## config.mk

```make
export PLATFORM = asap7
export DESIGN_NAME = arb_req_queue
export DESIGN_NICKNAME = d
export VERILOG_FILES = /design/src/rtl/arb_pkg.sv /design/src/rtl/arb_fifo.sv /design/src/rtl/arb_req_queue.sv
export SDC_FILE = /design/constraint.sdc
export NUM_CORES = 1
export LEC_CHECK = 0
export ABC_AREA = 1
export BUFFER_PORTS_ARGS = -buffer_cell BUFx2_ASAP7_75t_R
export CAP_MARGIN = 20
export CORE_AREA = 1 1 14.6 14.8
export CORNER = TC
export CTS_BUF_LIST = BUFx4_ASAP7_75t_R
export DETAILED_ROUTE_END_ITERATION = 12
export DIE_AREA = 0 0 15.6 15.8
export GPL_TIMING_DRIVEN = 0
export PLACE_DENSITY = 0.62
export REMOVE_ABC_BUFFERS = 1
export SLEW_MARGIN = 5
export SYNTH_ARGS = -nofsm -noshare
export SYNTH_HDL_FRONTEND = slang
export SYNTH_SLANG_ARGS = --single-unit
```

## constraint.sdc

```tcl
# times in ps, capacitances in fF
create_clock -name clk -period 690 [get_ports clk]
set_input_delay 34.5 -clock clk [delete_from_list [all_inputs] [get_ports clk]]
set_output_delay 34.5 -clock clk [all_outputs]
set_load 5 [all_outputs]
```

## src/rtl/arb_pkg.sv

```systemverilog
// Shared defaults and types for the two-client request queue and its arbiter.
package arb_pkg;

  localparam int DEPTH = 4;
  localparam int DW    = 8;

  typedef logic       client_idx_t;
  typedef logic [1:0] req_vec_t;

endpackage

```

## src/rtl/arb_fifo.sv

```systemverilog
// One client queue: storage, wrapping pointers, occupancy count, full/empty and sticky overflow.
module arb_fifo
  import arb_pkg::*;
#(
  parameter int FDEPTH = DEPTH,
  parameter int FDW    = DW
) (
  input  logic                     clk,
  input  logic                     rst,
  input  logic                     push,
  input  logic [FDW-1:0]           data,
  input  logic                     pop,
  output logic [FDW-1:0]           head,
  output logic [$clog2(FDEPTH):0]  count,
  output logic                     full,
  output logic                     empty,
  output logic                     ovf
);

  localparam int AW = $clog2(FDEPTH);
  localparam int CW = AW + 1;

  logic [FDW-1:0] mem_q [FDEPTH];
  logic [FDW-1:0] mem_d [FDEPTH];
  logic [AW-1:0]  rptr_q, rptr_d;
  logic [AW-1:0]  wptr_q, wptr_d;
  logic [CW-1:0]  count_q, count_d;
  logic           ovf_q, ovf_d;
  logic           full_s, empty_s, push_ok_s, pop_ok_s;

  assign full_s    = (count_q == CW'(FDEPTH));
  assign empty_s   = (count_q == '0);
  // A full queue drops the push even if a pop frees a slot at the same edge.
  assign push_ok_s = push && !full_s;
  assign pop_ok_s  = pop && !empty_s;

  // Next-state for storage, pointers, count and overflow.
  always_comb begin
    mem_d   = mem_q;
    rptr_d  = rptr_q;
    wptr_d  = wptr_q;
    count_d = count_q;
    ovf_d   = ovf_q;
    if (push_ok_s) begin
      mem_d[wptr_q] = data;
      wptr_d        = wptr_q + AW'(1);
    end else begin
      ovf_d = ovf_q | push;
    end
    if (pop_ok_s) begin
      rptr_d = rptr_q + AW'(1);
    end else begin
      rptr_d = rptr_q;
    end
    case ({push_ok_s, pop_ok_s})
      2'b10:   count_d = count_q + CW'(1);
      2'b01:   count_d = count_q - CW'(1);
      default: count_d = count_q;
    endcase
  end

  // State registers with synchronous reset.
  always_ff @(posedge clk) begin
    if (rst) begin
      for (int i = 0; i < FDEPTH; i++) mem_q[i] <= '0;
      rptr_q  <= '0;
      wptr_q  <= '0;
      count_q <= '0;
      ovf_q   <= 1'b0;
    end else begin
      mem_q   <= mem_d;
      rptr_q  <= rptr_d;
      wptr_q  <= wptr_d;
      count_q <= count_d;
      ovf_q   <= ovf_d;
    end
  end

  assign head  = mem_q[rptr_q];
  assign count = count_q;
  assign full  = full_s;
  assign empty = empty_s;
  assign ovf   = ovf_q;

endmodule

```

## src/rtl/arb_req_queue.sv

```systemverilog
// Two per-client request queues feeding an external arbiter; dequeues on grant into an output register.
// Optional feature macro: ARB_REQ_QUEUE_STATS_EN adds saturating per-client pop counters.
module arb_req_queue
  import arb_pkg::*;
(
  input  logic            clk,
  input  logic            rst,
  input  logic            push0,
  input  logic [DW-1:0]   data0,
  input  logic            push1,
  input  logic [DW-1:0]   data1,
  output logic            full0,
  output logic            full1,
  output req_vec_t        request,
  input  req_vec_t        grant,
  output logic            out_valid,
  output logic [DW-1:0]   out_data,
  output client_idx_t     out_src,
`ifdef ARB_REQ_QUEUE_STATS_EN
  output logic [15:0]     pop_cnt0,
  output logic [15:0]     pop_cnt1,
`endif
  output logic [1:0]      ovf
);

  localparam int CW = $clog2(DEPTH) + 1;

  logic [DW-1:0] head0_s, head1_s;
  logic [CW-1:0] count0_s, count1_s;
  logic          empty0_s, empty1_s, ovf0_s, ovf1_s;
  logic          pop0_s, pop1_s;

  logic          out_valid_q, out_valid_d;
  logic [DW-1:0] out_data_q, out_data_d;
  client_idx_t   out_src_q, out_src_d;

  arb_fifo #(.FDEPTH(DEPTH), .FDW(DW)) u_fifo0 (
    .clk(clk), .rst(rst), .push(push0), .data(data0), .pop(pop0_s),
    .head(head0_s), .count(count0_s), .full(full0), .empty(empty0_s), .ovf(ovf0_s)
  );

  arb_fifo #(.FDEPTH(DEPTH), .FDW(DW)) u_fifo1 (
    .clk(clk), .rst(rst), .push(push1), .data(data1), .pop(pop1_s),
    .head(head1_s), .count(count1_s), .full(full1), .empty(empty1_s), .ovf(ovf1_s)
  );

  // Grant of 2'b11 favours client 1; a grant on an empty queue is stale and ignored.
  always_comb begin
    pop0_s = 1'b0;
    pop1_s = 1'b0;
    if (grant[1]) begin
      pop1_s = !empty1_s;
    end else if (grant[0]) begin
      pop0_s = !empty0_s;
    end else begin
      pop0_s = 1'b0;
      pop1_s = 1'b0;
    end
  end

  // Output register next-state: data and source hold when nothing is popped.
  always_comb begin
    out_valid_d = pop0_s | pop1_s;
    out_data_d  = out_data_q;
    out_src_d   = out_src_q;
    if (pop1_s) begin
      out_data_d = head1_s;
      out_src_d  = 1'b1;
    end else if (pop0_s) begin
      out_data_d = head0_s;
      out_src_d  = 1'b0;
    end else begin
      out_data_d = out_data_q;
      out_src_d  = out_src_q;
    end
  end

  // Output registers.
  always_ff @(posedge clk) begin
    if (rst) begin
      out_valid_q <= 1'b0;
      out_data_q  <= '0;
      out_src_q   <= 1'b0;
    end else begin
      out_valid_q <= out_valid_d;
      out_data_q  <= out_data_d;
      out_src_q   <= out_src_d;
    end
  end

  assign request   = {(count1_s != '0), (count0_s != '0)};
  assign out_valid = out_valid_q;
  assign out_data  = out_data_q;
  assign out_src   = out_src_q;
  assign ovf       = {ovf1_s, ovf0_s};

`ifdef ARB_REQ_QUEUE_STATS_EN
  logic [15:0] pop_cnt0_q, pop_cnt0_d, pop_cnt1_q, pop_cnt1_d;

  // Saturating accepted-pop counters.
  always_comb begin
    pop_cnt0_d = pop_cnt0_q;
    pop_cnt1_d = pop_cnt1_q;
    if (pop0_s && (pop_cnt0_q != 16'hFFFF)) begin
      pop_cnt0_d = pop_cnt0_q + 16'd1;
    end else begin
      pop_cnt0_d = pop_cnt0_q;
    end
    if (pop1_s && (pop_cnt1_q != 16'hFFFF)) begin
      pop_cnt1_d = pop_cnt1_q + 16'd1;
    end else begin
      pop_cnt1_d = pop_cnt1_q;
    end
  end

  // Counter registers.
  always_ff @(posedge clk) begin
    if (rst) begin
      pop_cnt0_q <= 16'd0;
      pop_cnt1_q <= 16'd0;
    end else begin
      pop_cnt0_q <= pop_cnt0_d;
      pop_cnt1_q <= pop_cnt1_d;
    end
  end

  assign pop_cnt0 = pop_cnt0_q;
  assign pop_cnt1 = pop_cnt1_q;
`endif

endmodule

```

Word-level counts from Yosys, hierarchy flattened

Cells that the tools add are included.

Bits in registers: 90
Input port bits: 22
Output and inout bits: 16
Logic and storage cells: 84

Add/subtract/negate cells: 8
Magnitude comparators: 6
Eq/ne operators: 6
Multiplexer cells: 21
Bitwise gates (word level): 7
Reduce and logical (&&, ||, !) cells: 17

Operators by type and width:

| cell                  | count |
|---|---|
| $bwmux W32            | 2 |
| $mux W8               | 8 |
| $bmux W8 S2           | 2 |
| $demux W8 S2          | 2 |
| $ge A3 B3 Y1 const B  | 4 |
| $not A2 Y3            | 4 |
| $pmux W3 S2           | 2 |
| $add A2 B1 Y2 const B | 4 |
| $add A3 B1 Y3 const B | 2 |
| $eq A3 B3 Y1 const B  | 2 |
| $logic_and A1 B1 Y1   | 6 |
| $logic_not A3 Y1      | 2 |
| $lt A3 B1 Y1 const B  | 2 |
| $reduce_bool A2 Y1    | 3 |
| $reduce_bool A3 Y1    | 2 |
| $sub A3 B1 Y3 const B | 2 |
| $mux W1               | 5 |
| $eq A2 B1 Y1 const B  | 2 |
| $eq A2 B2 Y1 const B  | 2 |
| $logic_not A1 Y1      | 4 |
| $or A1 B1 Y1          | 3 |

Logic depth before layout (Yosys ltp)

Gate-level depths: netlist of run 1.

Depth after elaboration: 7
Gate-level depth with buffers: 8
Depth with buffers taken out: 7

Modules after synthesis

Synthesis of run 1 repeated with hierarchy kept, for this count alone.

Cells, all modules: 543
Area total of the unflattened synthesis: 71.063 um^2

Modules (own cells, without submodules):

| module             | instances | cells an instance | area each (um^2) | sequential area each (um^2) |
|---|---|---|---|---|
| arb_fifo (u_fifo0) | 1         | 247               | 31.857           | 11.664 |
| arb_fifo (u_fifo1) | 1         | 209               | 29.291           | 11.664 |
| arb_req_queue      | 1         | 87                | 9.914            | 2.916 |

Worst setup path after synthesis of run 1

OpenSTA, ideal clock, no wires.

Path type: register to register
Start: register u_fifo0.count_q[2], in the netlist u_fifo0.count[2]
End: register u_fifo0.wptr_q[1]
Library setup time: 19.2 ps
Arrival: 228.5 ps
Required time: 670.8 ps
Path slack: 442.4 ps
Cell stages (with the launch flop): 7
Buffers on the path: 0
Period minus slack after synthesis: 247.6 ps
Path through: DFFHQNx1 > INVx3 > AOI21x1 > NAND2x2 > NOR2x2 > INVx8 > AND3x4

Cells in the longest elaborated chain, start to end: 3

Ends and longest elaborated chain:

| item                   | RTL line       | source |
|---|---|---|
| start, declared        | arb_fifo.sv:27 | `logic [CW-1:0] count_q, count_d;` |
| start signal, assigned | arb_fifo.sv:74 | `count_q <= count_d;` |
| $eq A3 B3 Y1           | arb_fifo.sv:31 | `assign full_s = (count_q == CW'(FDEPTH));` |
| $logic_not A1 Y1       | arb_fifo.sv:34 | `assign push_ok_s = push && !full_s;` |
| $logic_and A1 B1 Y1    | arb_fifo.sv:34 |  |
| end signal, assigned   | arb_fifo.sv:73 | `wptr_q <= wptr_d;` |
| end, declared          | arb_fifo.sv:26 | `logic [AW-1:0] wptr_q, wptr_d;` |

Every way passes these cells.
A chain may end at the register's enable or synchronous reset.

Worst setup path after layout of run 1

Start: register u_fifo1.rptr_q[0]
End: register out_data_q[6], in the netlist out_data[6]

Cells in the longest elaborated chain, start to end: 5

Ends and longest elaborated chain:

| item                                       | RTL line            | source |
|---|---|---|
| start, declared                            | arb_fifo.sv:25      | `logic [AW-1:0] rptr_q, rptr_d;` |
| start signal, assigned                     | arb_fifo.sv:72      | `rptr_q <= rptr_d;` |
| $not A2 Y3 (not written as such)           | arb_fifo.sv:79      | `assign head = mem_q[rptr_q];` |
| $bmux W8 S2                                | arb_fifo.sv:79      |  |
| $mux W8 (not written as such) (2 in a row) | arb_fifo.sv:79      |  |
| $mux W8                                    | arb_req_queue.sv:66 | `if (pop1_s) begin` |
| end signal, assigned                       | arb_req_queue.sv:86 | `out_data_q <= out_data_d;` |
| end, declared                              | arb_req_queue.sv:34 | `logic [DW-1:0] out_data_q, out_data_d;` |

Every way passes these cells. The select of a mux whose other input is x is not followed.

==> results of run 1 <==
-- logic make-up after synthesis --
group	count (synthesis)	synth area share, %
flip-flops	90	36.02
AO/OA/AOI/OAI	169	26.50
buffers and inverters	95	7.705
AND/OR/NAND/NOR	232	29.78
-- registers in the layout, indices dropped and copies added (netlist names), 2 cells and up --
signal and cells:
out_data 8, u_fifo1.wptr_q 2, u_fifo1.mem_q 32, u_fifo0.rptr_q 2
u_fifo0.mem_q 32, u_fifo0.count 3, u_fifo1.count 3, u_fifo1.rptr_q 2
u_fifo0.wptr_q 2
-- area by class of cell --
| class | instances | share of cell area [%] |
|---|---|---|
| Inverter | 68 | 4.163 |
| Tap cell | 100 | 3.636 |
| Multi-Input combinational cell | 401 | 51.12 |
| Timing Repair Buffer | 58 | 6.453 |
| Clock inverter | 6 | 0.6362 |
| Sequential cell | 90 | 32.72 |
| Clock buffer | 10 | 1.272 |
-- cells in the mapped netlist, drive strengths merged --
| master | n | area, sq um |
|---|---|---|
| BUF | 27 | 2.289 |
| AND2 | 41 | 3.703 |
| OAI21 | 96 | 11.20 |
| DFFHQN | 90 | 26.24 |
| NOR2 | 131 | 12.22 |
| AO21 | 14 | 1.225 |
| INV | 68 | 3.324 |
| NAND2 | 44 | 4.082 |
| AND3 | 9 | 1.021 |
| AOI21 | 59 | 6.882 |
| OR3 | 7 | 0.6707 |
-- what timing repair did --
action | 4_1_cts | 5_1_grt
endpoints found under the hold margin | 63 | 0
hold buffers | 16 | 0
resized for setup | 0 | 0
setup endpoints to repair | 0 | 0
-- layer usage --
metal | vias to the layer above | GRT usage, % | share of wire (%)
M1 | 1935 | - | -
M6 | 0 | 0 | 0
M3 | 114 | 13.44 | 47
M5 | 0 | 2.410 | 2.9
M4 | 36 | 1.399 | 4.1
M7 | - | 0 | 0
M2 | 2580 | 16.80 | 46
-- worst max-delay path by stage --
stage / to / from / slack (ps)
floorplan: out_data[0] / u_fifo1.rptr_q[0] / 352
global placement: u_fifo0.mem_q[14] / rst / 261
detailed placement: out_data[3] / u_fifo1.rptr_q[0] / 299
CTS: out_data[3] / u_fifo1.rptr_q[0] / 292
global route: out_data[5] / u_fifo1.rptr_q[0] / 271
finish: out_data[6] / u_fifo1.rptr_q[0] / 284
-- tightest hold or removal path, cell delays in order --
cell and delay, ps:
BUFx2 18, AO21x1 19, AND2x2 18
-- stage by stage --
| step | std cells | area (sq um) | hold slack, ps | worst slack [ps] | power (mW) |
|---|---|---|---|---|---|
| final | 733 | 80.20 | 6.082 | 284.4 | 0.3611 |
| after global routing | 733 | 80.20 | 2.663 | 271.1 | 0.3727 |
| after CTS | 733 | 80.20 | 4.471 | 292.0 | 0.3634 |
| after detailed placement | 701 | 77.51 | 67.06 | 299.0 | 0.2798 |
| after global placement | 696 | 76.18 | 66.09 | 261.4 | 0.2786 |
| after floorplan | 559 | 70.57 | 29.21 | 352.0 | 0.2616 |
-- power groups by stage --
stage,Sequential (mW),Clock [mW],Combinational (mW)
after global placement,0.187,0,0.0913
final,0.179,0.0870,0.0947
after floorplan,0.186,0,0.0756
after CTS,0.179,0.0885,0.0954
after global routing,0.180,0.0930,0.0995
after detailed placement,0.186,0,0.0936
==> flow_summary.toml, run 1 <==
[cells_and_area]
drive_above_1_share_pct = 23.22
layout_common_cells = "118 x NOR2x1, 96 x OAI21x1, 90 x DFFHQNx1, 59 x INVx1, 59 x AOI21x1"
antenna_cells = 0
layout.nets = 650
seq_area_sq_um = 26.24
final.fill_count = 963
multi_input_area_sq_um = 41.00
final_common_cell = "NOR2x1"
area_delta_synth_final_pct = 10.09
final_core_util_pct = 43.83

[timing]
max_freq_ghz = 2.465
hold_violations = 0
min_period_ps = 405.6
finalMaxSlewViolations = 0
fin_skew_ps = 4.425
rsz0062_at_grt = "false"
setup_viol = 0
relSlewSlack_pct = 22.30
tightest_slew_ps = 248.7
post-route-period-util_pct = 58.79
setup_tns_ps = 0

[global_routing]
grt_max_degree = 25
track_usage_pct = 6.973
grt_pass1_vias = 4528
grt_pass1_wl_mm = 2.181
grt_overflow = 0

[critical_path]
cp_slowest_cell = "DFFHQNx1"
critical_path_class = "reg -> reg"
regToRegSetupSlack_ps = 284
regToRegStartpoint = "u_fifo1.rptr_q[0]"
crit_top_cell = "AOI21x1"
worst_setup_path_start_kind = "flip-flop"
critPathArrivalTime_ps = 456
crit_required_ps = 741
cp_cell_sequence = "INVx1 > AO21x1 > AOI21x1 > OAI21x1 > AOI21x1"
worstRegToRegCells = 5
crit_fanout = 24
path_depth = 5
cp-end-kind = "flip-flop"
critPathTopFamily = "flip-flops"
cp_num_buf_inv = 1
max_stage_delay_ps = 159
r2r_end = "out_data[6]"

[route]
wirelength_mm = 1.329
antenna_left = 0
wl_per_cell_microns = 1.813
routed-wl-m4_microns = 55
wl_m2_microns = 608
wl_m3_microns = 626
route.detailed.drc = 0
num_vias = 4665
drt-vias-per-instance = 6.364
drt_iter0_drc = 48
drtPass1Iterations = 3

[clocking]
cts_root_buf = "BUFx4"
post-cts-setup-buffers = 0
cts_made_buffers = 9
cts_max_path_buffers = 2
cts_num_sinks = 90
cts_max_level = 3
clk_latency_ps = 67
path_clk_slew_ps = 29
cts_tree = "built"

[power]
p_clk_share_pct = 24.1
power_density_mw_per_mm2 = 4503
p_sw_share_pct = 34.83
max-vdd-ir-drop_mv = 1.040
pwr-share-comb_pct = 26.2
p_int_mw = 0.2353
p_sw_mw = 0.1258
power_frac_seq_pct = 49.7
p_leak_nw = 66.79

[synthesis]
ys_seq_area_share_pct = 36.02
ys_warn_count = 1
synth_area_per_cell_sq_um = 0.1243
synth_seq_cells = 90
syn_inst = 586
synthesis.area_sq_um = 72.86
synth_cell_types = 23

[hold_path]
holdPathEnd = "u_fifo1.ovf"
hp-start = "push1"
whs_path_depth = 3
min_path_type = "in -> reg"

[placed_design]
hpwl_microns = 937.8
io_buffers = 37
place.gp.congestion = 0.5275

[die]
die_area_sq_um = 246.5
coreArea_sq_um = 183.0
initial_core_util_pct = 39.82
num_io_pins = 38
num_rows = 50
die_w_microns = 15.60
die_height_microns = 15.80

[run]
maxCapViolations = 0

[run_status]
status = "finished, final reports clean"
(Power assumes the default switching activity.)
==> run 2, diff against run 1 <==
--- a/config.mk
+++ b/config.mk
@@ -5,16 +5,16 @@
 export SDC_FILE = /design/constraint.sdc
 export NUM_CORES = 1
 export LEC_CHECK = 0
-export ABC_AREA = 1
+export ABC_AREA = 0
 export BUFFER_PORTS_ARGS = -buffer_cell BUFx2_ASAP7_75t_R
 export CAP_MARGIN = 20
-export CORE_AREA = 1 1 14.6 14.8
+export CORE_AREA = 1 1 14.1 14.3
 export CORNER = TC
 export CTS_BUF_LIST = BUFx4_ASAP7_75t_R
 export DETAILED_ROUTE_END_ITERATION = 12
-export DIE_AREA = 0 0 15.6 15.8
+export DIE_AREA = 0 0 15.1 15.3
 export GPL_TIMING_DRIVEN = 0
-export PLACE_DENSITY = 0.62
+export PLACE_DENSITY = 0.64
 export REMOVE_ABC_BUFFERS = 1
 export SLEW_MARGIN = 5
 export SYNTH_ARGS = -nofsm -noshare
==> constraint.sdc (replaced) <==
# times in ps, capacitances in fF
create_clock -name clk -period 370 [get_ports clk]
set_input_delay 18.5 -clock clk [delete_from_list [all_inputs] [get_ports clk]]
set_output_delay 18.5 -clock clk [all_outputs]
set_load 5 [all_outputs]
==> run 2 against run 1 <==
Effect of this change:
- die area decreased by 6.3%
- non-clock buffer count rose by 17
- flip-flop and latch count did not move
- critical path depth down 2
- utilization down 0.80 points
- critical path type unchanged
- critical endpoint is now u_fifo0.mem_q[8]
- largest power group unchanged
==> flow_summary.toml, run 2 <==
[die]
die_area_sq_um = 231.0
coreArea_sq_um = 169.4
initial_core_util_pct = 39.40
num_rows = 48
num_io_pins = 38
die_w_microns = 15.10
die_height_microns = 15.30

[power]
max-vdd-ir-drop_mv = 2.538
power_density_mw_per_mm2 = 8201
p_leak_nw = 67.51

[critical_path]
cp_slowest_cell = "DFFHQNx1"
critPathTopFamily = "flip-flops"
cp_cell_sequence = "INVx1 > NAND2x1 > OA211x2"
regToRegSetupSlack_ps = 26
crit_fanout = 28
critical_path_class = "reg -> reg"
cp_num_buf_inv = 1
worst_setup_path_start_kind = "flip-flop"
cp-end-kind = "flip-flop"
max_stage_delay_ps = 142
critPathArrivalTime_ps = 397
crit_required_ps = 422

[placed_design]
place.gp.congestion = 0.5413
dp_slack_ps = 17.36
place_area_sq_um = 68.53
io_buffers = 37
hpwl_microns = 895

[synthesis]
synthTopCellsByArea = "DFFHQNx1 39%, OA211x2 18%, AO21x1 10%, INVx1 6.0%, NAND2x1 4.1%"
synthTopCellsByCount = "104 x OA211x2, 91 x INVx1, 90 x DFFHQNx1"
synth_most_common_cell = "OA211x2"
synth_top_cell_area_share_pct = 39.33
synth_area_per_cell_sq_um = 0.1252
yosysTopAreaCell = "DFFHQNx1"
synth_comb_area_leader = "compound AO/OA/AOI/OAI gates"
synthesis.area_sq_um = 66.73
synth_cell_types = 33
ys_async_sr_fraction_pct = 0
syn_inst = 533
ys_seq_area_share_pct = 39.33
synth-simple-area-share_pct = 14.29
synthFlopType = "DFFHQNx1"
synth_compound_area_share_pct = 33.14
ys_warn_count = 1
synth_seq_cells = 90
synthXorXnorAreaFrac_pct = 0.7210
synth_fa_ha_area_share_pct = 0

[timing]
rsz0062_at_grt = "false"
setup_ws_ps = 25.55
relSlewSlack_pct = 12.42
tightest_slew_ps = 280.3
finalMaxSlewViolations = 0
setup_viol = 0
fin_skew_ps = 5.670
post-route-period-util_pct = 93.09
min_period_ps = 344.4
max_freq_ghz = 2.903
hold_violations = 0
holdWs_ps = 3.892

[clocking]
cts_max_level = 3
cts_num_sinks = 90
post-cts-setup-buffers = 0
path_clk_slew_ps = 28
cts_made_buffers = 9
clk_latency_ps = 66
cts_tree = "built"
cts_max_path_buffers = 2
cts_root_buf = "BUFx4"

[route]
antenna_left = 0
drt_iter0_drc = 157
drt-vias-per-instance = 7.118
route.detailed.drc = 0
wl_per_cell_microns = 1.982
num_vias = 4826
drtPass1Iterations = 3
wirelength_mm = 1.344

[cells_and_area]
final.fill_count = 867
antenna_cells = 0
final_area_sq_um = 72.89
multi_input_area_sq_um = 32.13
layout_common_cells = "104 x OA211x2, 90 x DFFHQNx1, 89 x INVx1, 76 x AO21x1, 71 x BUFx2"
layout.nets = 599
final_common_cell = "OA211x2"
final_core_util_pct = 43.04
drive_above_1_share_pct = 40.38
seq_area_sq_um = 26.24
area_delta_synth_final_pct = 9.219

[global_routing]
grt_pass1_vias = 4576
grt_max_degree = 48
grt_pass1_wl_mm = 2.168
track_usage_pct = 7.253
grt_overflow = 0

[run_status]
status = "finished, final reports clean"

[run]
maxCapViolations = 0

[hold_path]
min_path_type = "in -> reg"
-- run 2: cell types whose count changed in the layout (fill, tap and decap cells not counted), moves of 30 or more --
cell | previous run | this run
AND2x2 | 39 | 9
AO21x1 | 14 | 76
AOI21x1 | 59 | 3
INVx1 | 59 | 89
NOR2x1 | 118 | 22
OA211x2 | 0 | 104
OAI21x1 | 96 | 8
-- run 2: worst paths after layout --
kind                     start                 to  depth (start not counted)
max reg2reg  u_fifo0.wptr_q[1]   u_fifo0.mem_q[8]                          3
min reg2reg   u_fifo0.mem_q[2]   u_fifo0.mem_q[2]                          2
max          u_fifo0.wptr_q[1]   u_fifo0.mem_q[8]                          3
min                   data1[7]  u_fifo1.mem_q[15]                          3
-- run 2: logic make-up after synthesis --
kind of cell / after synthesis
AOI/OAI and AO/OA: 205
buffers and inverters: 134
and+or+nand+nor: 101
DFF: 90
xor gates and xnor gates: 3
-- run 2: per-stage QoR --
step	instances	total power [mW]	setup TNS (ps)
after floorplan	491	0.4209	0
after global placement	624	0.4445	-2857
after detailed placement	626	0.4474	0
after CTS	664	0.5959	0
after global routing	678	0.6151	0
final	678	0.5977	0
-- run 2: per-layer routing --
metal	track usage, %	wire length [microns]	part of all wire [%]	vias to the layer above
M4	2.446	90	6.7	24
M7	0	0	0	-
M1	-	-	-	1926
M5	1.389	21	1.6	0
M2	16.64	553	41	2682
M3	14.68	678	50	194
M6	0	0	0	0
-- run 2: power breakdown --
group          internal (mW)  switching [mW]
clock network         0.0549           0.101
logic                 0.0585          0.0569
registers              0.309          0.0175
-- run 2: cell type report --
type | count | share of cell area [%]
multi-input combinational | 309 | 44.09
sequential | 90 | 36.01
timing repair buffer | 75 | 8.422
inverter | 92 | 5.641
tap | 96 | 3.841
clock buffer | 10 | 1.400
clock inverter | 6 | 0.6001
-- run 2: tightest hold or removal path: cells and delay by family --
kind / cells / cell delay, ps
buffers and inverters: 2 / 36
AO/OA/AOI/OAI: 1 / 31
-- run 2: timing repair --
item / 4_1_cts / 5_1_grt
gates resized for setup: 0 / 1
hold buffers: 22 / 12
setup endpoints to repair: 0 / 15
hold endpoints to repair: 64 / 29
==> run 3, diff against run 2 <==
--- a/config.mk
+++ b/config.mk
@@ -6,7 +6,7 @@
 export NUM_CORES = 1
 export LEC_CHECK = 0
 export ABC_AREA = 0
-export BUFFER_PORTS_ARGS = -buffer_cell BUFx2_ASAP7_75t_R
+export BUFFER_PORTS_ARGS = -buffer_cell BUFx4_ASAP7_75t_R
 export CAP_MARGIN = 20
 export CORE_AREA = 1 1 14.1 14.3
 export CORNER = TC
==> run 3 against run 2 <==
Effect of this change:
- utilization is essentially flat
- global-route usage decreased by 0.17 points
- routed wire length shrank 0.52%
- clock power decreased by 3%
- register-to-register slack worse by 12 ps
- non-clock buffer count is 13 lower
- sequential share of layout area about the same
- maximum frequency shrank 3.3%
- via count decreased by 0.85%
- clock skew rose by 0.23 ps
- largest cell class unchanged
==> flow_summary.toml, run 3 (synthesized netlist as in run 2, its figures left out) <==
[cells_and_area]
final_common_cell = "OA211x2"
layout.nets = 586
layout_common_cells = "104 x OA211x2, 90 x INVx1, 90 x DFFHQNx1, 76 x AO21x1, 46 x BUFx4"
drive_above_1_share_pct = 38.62
area_delta_synth_final_pct = 9.154
finalNonFillerCells = 663
final_core_util_pct = 43.01
antenna_cells = 0

[power]
p_int_mw = 0.4199
p_sw_mw = 0.1750
power_density_mw_per_mm2 = 8168
p_clk_share_pct = 25.5
pwr-share-comb_pct = 19.7
p_sw_share_pct = 29.42
max-vdd-ir-drop_mv = 2.588
p_leak_nw = 68.78
power_frac_seq_pct = 54.8

[global_routing]
grt_pass1_vias = 4371
track_usage_pct = 7.081
globalRoutem3Util_pct = 14.33
grt_max_degree = 42
m2_usage_pct = 16.38
grt_pass1_wl_mm = 2.115
m4_usage_pct = 2.052
grt_busiest_layer = "M2"
grt_overflow = 0

[clocking]
cts_max_path_buffers = 2
clk_latency_ps = 67
cts_tree = "built"
cts_root_buf = "BUFx4"
cts_num_sinks = 90
cts_max_level = 3
cts-resized-gates = 0
path_clk_slew_ps = 29
cts_made_buffers = 9

[route]
num_vias = 4785
drt_iter0_drc = 123
wirelength_mm = 1.337
route.detailed.drc = 0
drt-vias-per-instance = 7.217
wl_per_cell_microns = 2.017
drtPass1Iterations = 4
antenna_left = 0

[critical_path]
max_stage_delay_ps = 115
cp-end-kind = "flip-flop"
path_depth = 3
crit_fanout = 19
cp_slowest_cell = "DFFHQNx1"
cp_cell_sequence = "INVx1 > NAND2x1 > OA211x2"
worst_setup_path_start_kind = "flip-flop"
critical_path_class = "reg -> reg"
crit_required_ps = 422
cp_num_buf_inv = 1
worstRegToRegCells = 3
critPathTopFamily = "flip-flops"
critPathArrivalTime_ps = 408

[hold_path]
whs_path_depth = 3
min_path_type = "in -> reg"

[timing]
rsz0062_at_grt = "false"
holdWs_ps = 7.579
fin_skew_ps = 5.903
post-route-period-util_pct = 96.25
relSlewSlack_pct = 10.20
setup_viol = 0
min_period_ps = 356.1
finalMaxSlewViolations = 0
tightest_slew_ps = 287.4
max_freq_ghz = 2.808
hold_violations = 0
setup_tns_ps = 0

[run]
maxCapViolations = 0

[die]
num_rows = 48
initial_core_util_pct = 39.40
coreArea_sq_um = 169.4
num_io_pins = 38
die_height_microns = 15.30
die_w_microns = 15.10
die_area_sq_um = 231.0

[placed_design]
io_buffers = 37
hpwl_microns = 884.6
placed_cells = 626
place.gp.congestion = 0.5258

[run_status]
status = "finished, final reports clean"
-- run 3: metrics by stage --
stage | power [mW] | cell area, sq um | worst slack [ps]
floorplan | 0.4209 | 62.46 | 75.37
global placement | 0.4486 | 69.04 | -49.16
detailed placement | 0.4515 | 69.63 | 20.10
CTS | 0.5957 | 72.49 | 18.03
global route | 0.6103 | 72.84 | 0.6813
finish | 0.5950 | 72.84 | 13.89
-- run 3: path summary, 6_finish.rpt --
check / slack [ps] / end / from
max: 14 / u_fifo1.mem_q[0] / u_fifo1.wptr_q[1]
max reg2reg: 14 / u_fifo1.mem_q[0] / u_fifo1.wptr_q[1]
min reg2reg: 75 / u_fifo0.mem_q[0] / u_fifo0.mem_q[0]
min: 8 / u_fifo0.mem_q[31] / data0[7]
-- run 3: layer usage --
layer  wire length (microns)  up-vias
M3                       663      234
M7                         0        -
M2                       550     2628
M6                         0        0
M4                        99       25
M1                         -     1898
M5                        24        0
-- run 3: timing repair --
action,in CTS,in global routing
hold buffers,21,0
hold endpoints to repair,63,0
setup buffers,0,0
-- run 3: layout make-up --
cell class | instances | area [sq um]
Multi-Input combinational cell | 309 | 32.13
Inverter | 92 | 4.097
Sequential cell | 90 | 26.24
Clock inverter | 5 | 0.4082
Clock buffer | 9 | 0.9185
Tap cell | 96 | 2.799
Timing Repair Buffer | 62 | 6.240
Fill cell | 833 | 96.52
-- run 3: worst register-to-register path, stage by stage (launching register included) --
cell	delay [ps]
DFFHQNx1	115
INVx1	103
NAND2x1	81
OA211x2	44
-- run 3: power by group through the flow --
stage / logic, mW / clock network (mW) / registers [mW]
6_report: 0.117 / 0.152 / 0.326
3_3_place_gp: 0.110 / 0 / 0.339
3_5_place_dp: 0.113 / 0 / 0.339
4_1_cts: 0.117 / 0.153 / 0.326
5_1_grt: 0.123 / 0.160 / 0.327
2_1_floorplan: 0.0848 / 0 / 0.336
